<file path="src/rtl/wait_fare_pkg.sv">
`default_nettype none
// ============================================================================
// Module   : wait_fare_pkg
// Purpose  : Shared state encoding and helpers for the waiting-fare engine.
// Revision : 1.0 - initial release
// ============================================================================
package wait_fare_pkg;

  localparam logic [1:0] c_st_idle  = 2'd0;
  localparam logic [1:0] c_st_grace = 2'd1;
  localparam logic [1:0] c_st_bill  = 2'd2;

  typedef enum logic [1:0] {
    ST_IDLE  = c_st_idle,
    ST_GRACE = c_st_grace,
    ST_BILL  = c_st_bill
  } state_t;

  // Increment that sticks at max_v; callers cast to their own counter width.
  function automatic logic [31:0] sat_inc(input logic [31:0] v, input logic [31:0] max_v);
    return (v >= max_v) ? v : v + 32'd1;
  endfunction

endpackage
`default_nettype wire

</file>
<file path="src/rtl/wait_unit_counter.sv">
`default_nettype none
// ============================================================================
// Module   : wait_unit_counter
// Purpose  : Modulo-len counter with enable and synchronous clear; term marks
//            the enabled count that wraps back to zero.
// Revision : 1.0 - initial release
// ============================================================================
module wait_unit_counter
  import wait_fare_pkg::*;
#(
  parameter int CNT_W = 8
) (
  input  logic             clk,
  input  logic             rst_n,
  input  logic             clr,
  input  logic             en,
  input  logic [CNT_W-1:0] len,
  output logic             term
);

  localparam logic [CNT_W-1:0] c_one = CNT_W'(1);

  logic [CNT_W-1:0] r_cnt;
  logic [CNT_W-1:0] w_last;
  logic             w_wrap;

  // >= rather than == so a shorter length chosen mid-unit still wraps.
  assign w_last = len - c_one;
  assign w_wrap = (r_cnt >= w_last);
  assign term   = en & w_wrap;

  always_ff @(posedge clk or negedge rst_n) begin
    if (!rst_n) begin
      r_cnt <= '0;
    end else if (clr) begin
      r_cnt <= '0;
    end else if (en) begin
      r_cnt <= w_wrap ? '0 : r_cnt + c_one;
    end
  end

endmodule
`default_nettype wire

</file>
<file path="src/rtl/wait_fare_timer.sv">
`default_nettype none
// ============================================================================
// Module   : wait_fare_timer
// Purpose  : Waiting-time billing engine: free grace minutes per trip, then one
//            wait_fare_pulse per billing unit. Night rate: WAIT_NIGHT_RATE_EN.
// Revision : 1.0 - initial release
// ============================================================================
module wait_fare_timer
  import wait_fare_pkg::*;
#(
  parameter int CNT_W          = 8,
  parameter int FREE_MIN       = 5,
  parameter int UNIT_MIN       = 3,
  parameter int NIGHT_UNIT_MIN = 2
) (
  input  logic             clk,
  input  logic             rst_n,
  input  logic             trip_active,
  input  logic             waiting,
  input  logic             min_tick,
  input  logic             night,
  output logic             wait_fare_pulse,
  output logic [CNT_W-1:0] wait_minutes,
  output logic             billing
);

  localparam logic [CNT_W-1:0] c_one  = CNT_W'(1);
  localparam logic [CNT_W-1:0] c_free = CNT_W'(FREE_MIN);
  localparam logic [CNT_W-1:0] c_max  = {CNT_W{1'b1}};

  state_t           r_state;
  logic [CNT_W-1:0] r_grace;
  logic [CNT_W-1:0] r_wait_minutes;
  logic             r_pulse;
  logic             r_billing;

  logic             w_tick;
  logic [CNT_W-1:0] w_len;
  logic [CNT_W-1:0] w_grace_next;
  logic [CNT_W-1:0] w_wait_inc;
  logic             w_unit_en;
  logic             w_unit_clr;
  logic             w_unit_term;

  assign w_tick       = min_tick & waiting & trip_active & (r_state != ST_IDLE);
  assign w_grace_next = r_grace + c_one;
  assign w_wait_inc   = CNT_W'(sat_inc(32'(r_wait_minutes), 32'(c_max)));

`ifdef WAIT_NIGHT_RATE_EN
  assign w_len = night ? CNT_W'(NIGHT_UNIT_MIN) : CNT_W'(UNIT_MIN);
`else
  logic [CNT_W:0] w_unused_night;
  assign w_unused_night = {night, CNT_W'(NIGHT_UNIT_MIN)};
  assign w_len          = CNT_W'(UNIT_MIN);
`endif

  // A partial unit is discarded whenever the trip ends or a new one begins.
  assign w_unit_en  = w_tick & (r_state == ST_BILL);
  assign w_unit_clr = ~trip_active | (r_state == ST_IDLE);

  wait_unit_counter #(
    .CNT_W (CNT_W)
  ) u_unit (
    .clk   (clk),
    .rst_n (rst_n),
    .clr   (w_unit_clr),
    .en    (w_unit_en),
    .len   (w_len),
    .term  (w_unit_term)
  );

  always_ff @(posedge clk or negedge rst_n) begin
    if (!rst_n) begin
      r_state        <= ST_IDLE;
      r_grace        <= '0;
      r_wait_minutes <= '0;
      r_pulse        <= 1'b0;
      r_billing      <= 1'b0;
    end else begin
      r_pulse <= 1'b0;
      if (!trip_active) begin
        r_state   <= ST_IDLE;
        r_billing <= 1'b0;
      end else begin
        case (r_state)
          ST_IDLE: begin
            r_wait_minutes <= '0;
            r_grace        <= '0;
            if (FREE_MIN == 0) begin
              r_state   <= ST_BILL;
              r_billing <= 1'b1;
            end else begin
              r_state <= ST_GRACE;
            end
          end
          ST_GRACE: begin
            if (w_tick) begin
              r_grace        <= w_grace_next;
              r_wait_minutes <= w_wait_inc;
              if (w_grace_next == c_free) begin
                r_state   <= ST_BILL;
                r_billing <= 1'b1;
              end
            end
          end
          ST_BILL: begin
            if (w_tick) begin
              r_wait_minutes <= w_wait_inc;
              r_pulse        <= w_unit_term;
            end
          end
          default: begin
            r_state   <= ST_IDLE;
            r_billing <= 1'b0;
          end
        endcase
      end
    end
  end

  assign wait_fare_pulse = r_pulse;
  assign wait_minutes    = r_wait_minutes;
  assign billing         = r_billing;

endmodule
`default_nettype wire

</file>
<file path="config.mk">
export PLATFORM = asap7
export DESIGN_NAME = wait_fare_timer
export DESIGN_NICKNAME = d
export VERILOG_FILES = /design/src/rtl/wait_fare_pkg.sv /design/src/rtl/wait_unit_counter.sv /design/src/rtl/wait_fare_timer.sv
export SDC_FILE = /design/constraint.sdc
export NUM_CORES = 1
export LEC_CHECK = 0
export BUFFER_PORTS_ARGS = -buffer_cell BUFx2_ASAP7_75t_R
export CAP_MARGIN = 25
export CORE_ASPECT_RATIO = 1.4
export CORE_UTILIZATION = 40
export CORNER = TC
export DETAILED_ROUTE_END_ITERATION = 12
export PLACE_DENSITY = 0.63
export RECOVER_POWER = 100
export SYNTH_ARGS = -nofsm -noshare
export SYNTH_HDL_FRONTEND = slang
export SYNTH_SLANG_ARGS = --single-unit
</file>
<file path="constraint.sdc">
# times in ps, capacitances in fF
create_clock -name clk -period 295 [get_ports clk]
set_input_delay 59 -clock clk [delete_from_list [all_inputs] [get_ports clk]]
set_output_delay 59 -clock clk [all_outputs]
set_load 2 [all_outputs]
</file>
==> summary by stage <==
Power
The switching part of the total is 0.3901. After layout, the design draws a total of 0.2547 mW. For this design the total switching power over the nets is 0.09936 mW. For this design the ratio of total power to cell area is 10570 mW/mm^2.

The relative contribution of sequential cells to total power is 0.375. The share of total power dissipated in combinational logic is 0.433. The share of total power dissipated in the clock network is 0.192. The largest vdd supply drop is 6.313 mV. The cell leakage power is 15.61 nW. The internal power consumption is 0.1553 mW.

Worst setup path
The maximum fanout along the worst path is 7. The kind of start point of the critical path is a flip-flop. In this design, the largest share of critical-path delay is due to simple AND/OR/NAND/NOR gates. STA puts the critical path data arrival time at 296 ps. On the worst path, the slowest cell contributes a delay of 77 ps.

The kind of end point of the critical path is a flip-flop. The critical path contains buffers and inverters numbering 0 combined. The signal on the critical path passes through OR4x1, OR3x1, OAI21x1, AO32x2. The type of the worst setup path is flip-flop to flip-flop. For the worst setup path, the data required time is 331 ps. The library cell contributing the largest single delay on the critical path is DFFASRHQNx1.

Clock tree
In this run, CTS created clock tree buffers numbering 3. The number of setup buffers added after CTS is 0. For this design, the sink count on the clock tree is 22. In this run, post-CTS repair resized a total of 0 instances. The insertion delay to the later sink of the worst-skew pair is 48 ps. The clock-pin slew on the worst setup and hold paths is 38 ps.

The number of hold buffers added after cts is 0. TritonCTS built the clock tree. No sink is reached through more buffers than the 2 on the longest clock path. Clock tree synthesis selected as its root buffer the cell BUFx2.

The maximum level of the CTS H-tree is 1.

STA
The worst relative slew slack is 0.6875. The worst-case hold slack is 16.52 ps. The worst clock skew on the final layout is 4.513 ps. The final max-slew violation count is 0.

The total negative slack for setup checks is 0 ps. Setup repair after global routing left no endpoint under its margin. The post-layout minimum cycle time is 260.1 ps. The transition time at the pin with the least slew margin is 100.0 ps. Setup violations remaining at the end of the flow were counted as 0. Timing would allow up to 3.844 GHz. The final hold violation count was 0. Of the available clock period, the critical path in the final layout requires 0.8818.

Detailed routing
The remaining routing DRC violations is 0. The aggregate routed wire length is 382 um. The detail route stage leaves a number of antenna-violating nets equal to 0. The total via count in the routed design is 1475. The number of DRC violations after detailed-routing iteration 0 is 37.

The average wire per cell in the routed design is 1.572 um. The via count normalized by instance count is 6.070. The count of TritonRoute iterations in the first routing pass is 3.

Yosys
The main combinational cell family by area after synthesis is simple AND/OR/NAND/NOR gates. The cell area that synthesis handed to floorplanning was 19.86 um^2. The most used flip-flop cell after synthesis is DFFASRHQNx1.

The biggest area contributor in the post-synthesis netlist is DFFASRHQNx1. For this run, the number of Yosys warnings is 1. The number of cells produced by synthesis is 141. Of the total synthesized cell area, the portion taken by AND, OR, NAND and NOR gates is 0.2628. The XOR/XNOR share of the synthesized area is 0.01615. For this run, the register share of the synthesized area comes to 0.4200. The fraction of the mapped netlist area in adder cells is 0.006608. Averaged over all synthesized cells, the footprint is 0.1408 um^2. The number of synthesized register bits is 22. Sorting the synthesized cells by area gives the leading types as DFFASRHQNx1, OA21x2, OAI21x1, NAND2x1, AO21x1. After synthesis, the share of flip-flops with an asynchronous set or reset is 1.000. The compound-cell area share of the yosys netlist is 0.2305.

The count of distinct cell types in the synthesized netlist is 32. The share of the synthesized area in the top cell type is 0.4200.

GRT
The maximum number of pins on one net before global-route repair is 23. The number of global-route vias before repair is 1444. The global route total overflow is 0. The wire length of the first global-routing pass is 632 um. The aggregate global-route resource usage is 0.05944.

Placement
Detailed placement ended at an HPWL of 291.9 um. The count of buffers added on input and output ports is 14. The total cell area at the placement stage is 23.78 um^2.

The congestion estimate from routability-driven global placement came to 0.4817.

Floorplanning
The area of the placeable core is 47.68 um^2. The number of standard-cell rows in the floorplan is 30. The die covers 82.21 um^2. For this configuration, the core starts out at a cell density of 0.4165. The number of top-level pins is 16.

The y dimension of the die is 10.34 um. The die width is 7.954 um.

Layout
The finished cells cover 24.09 um^2. The count of inserted antenna diode cells is 0. In the final layout, the share of cells above drive strength 1 is 0.3169. The number of nets in the layout is 190. The area added between synthesis and finish is 21.29%.

Min path
The worst hold path class is input port to async pin.

Outcome
The run finished with clean final reports.

Run
The number of max-capacitance violations reported is 0.
==> stage by stage <==
| stage | util | std cells | worst slack (ps) |
|---|---|---|---|
| after floorplan | - | 162 | 40.09 |
| after global placement | 0.4988 | 239 | 37.97 |
| after detailed placement | 0.4988 | 239 | 36.22 |
| after CTS | 0.5070 | 243 | 36.36 |
| after global routing | 0.5052 | 243 | 29.54 |
| final | 0.5052 | 243 | 34.87 |
==> Yosys cell counts, types with 2 or more instances <==
master       number
AND2x2            5
AND3x1            5
AND4x1            2
AND5x1            4
AO21x1            8
AO221x1           3
BUFx2             2
BUFx6f            2
DFFASRHQNx1      22
INVx1            16
NAND2x1          10
NOR2x1            4
NOR3x1            3
OA211x2           5
OA21x2           11
OAI21x1           9
OR2x2             5
OR3x1             5
OR4x1             5
OR5x1             3
==> flip-flops by register name, indices dropped and copies added, names as in the netlist <==
register and flops:
r_grace 8, wait_minutes 8, r_state 2, u_unit.r_cnt 2
billing 1, wait_fare_pulse 1
==> cell type report <==
cell class	instances	area [um^2]
Fill cell	270	23.59
Tie cell	22	0.9623
Multi-Input combinational cell	97	10.24
Tap cell	60	1.750
Inverter	16	0.6998
Timing Repair Buffer	22	1.706
Clock buffer	4	0.3937
Sequential cell	22	8.340
==> routing by layer <==
metal / global-route usage / wire length (um) / vias to the layer above
M7: 0 / 0 / -
M6: 0 / 0 / 0
M5: 0.01802 / 10 / 0
M4: 0.01326 / 22 / 10
M3: 0.1325 / 214 / 48
M2: 0.1216 / 134 / 846
M1: - / - / 571
==> power groups by stage <==
stage          logic, mW  clock network, mW  registers, mW
6_report           0.110             0.0489         0.0956
5_1_grt            0.116             0.0527         0.0967
4_1_cts            0.114             0.0503         0.0961
3_5_place_dp       0.113                  0         0.0985
3_3_place_gp       0.111                  0         0.0981
2_1_floorplan     0.0779                  0          0.104
==> layout by cell type (no fill, tap or decap), types with 6 or more instances in the layout <==
| master | instances |
|---|---|
| DFFASRHQNx1 | 22 |
| TIEHIx1 | 22 |
| BUFx2 | 22 |
| INVx1 | 16 |
| OA21x2 | 11 |
| NAND2x1 | 10 |
| OAI21x1 | 9 |
| AO21x1 | 8 |
| OR4x1 | 6 |
==> worst paths after layout <==
kind	start	to	slack [ps]	depth (start not counted)
max	r_grace[2]$_DFFE_PN0P_	r_state[1]$_DFFE_PN0P_	35	4
min	rst_n	wait_minutes[5]$_DFFE_PN0P_	17	1
max reg2reg	r_grace[2]$_DFFE_PN0P_	r_state[1]$_DFFE_PN0P_	35	4
min reg2reg	wait_minutes[7]$_DFFE_PN0P_	wait_minutes[7]$_DFFE_PN0P_	64	1
max in group asynchronous	rst_n	r_grace[4]$_DFFE_PN0P_	251	1
min in group clk	trip_active	u_unit.r_cnt[0]$_DFFE_PN0P_	35	2
==> cells by family after synthesis <==
group,count (synthesis)
AO/OA/AOI/OAI,41
XOR/XNOR,2
adder cells (fa/ha/maj),1
buffers and inverters,21
flip-flops,22
other,1
AND/OR/NAND/NOR,53
Power figures use the tool's default switching activity.
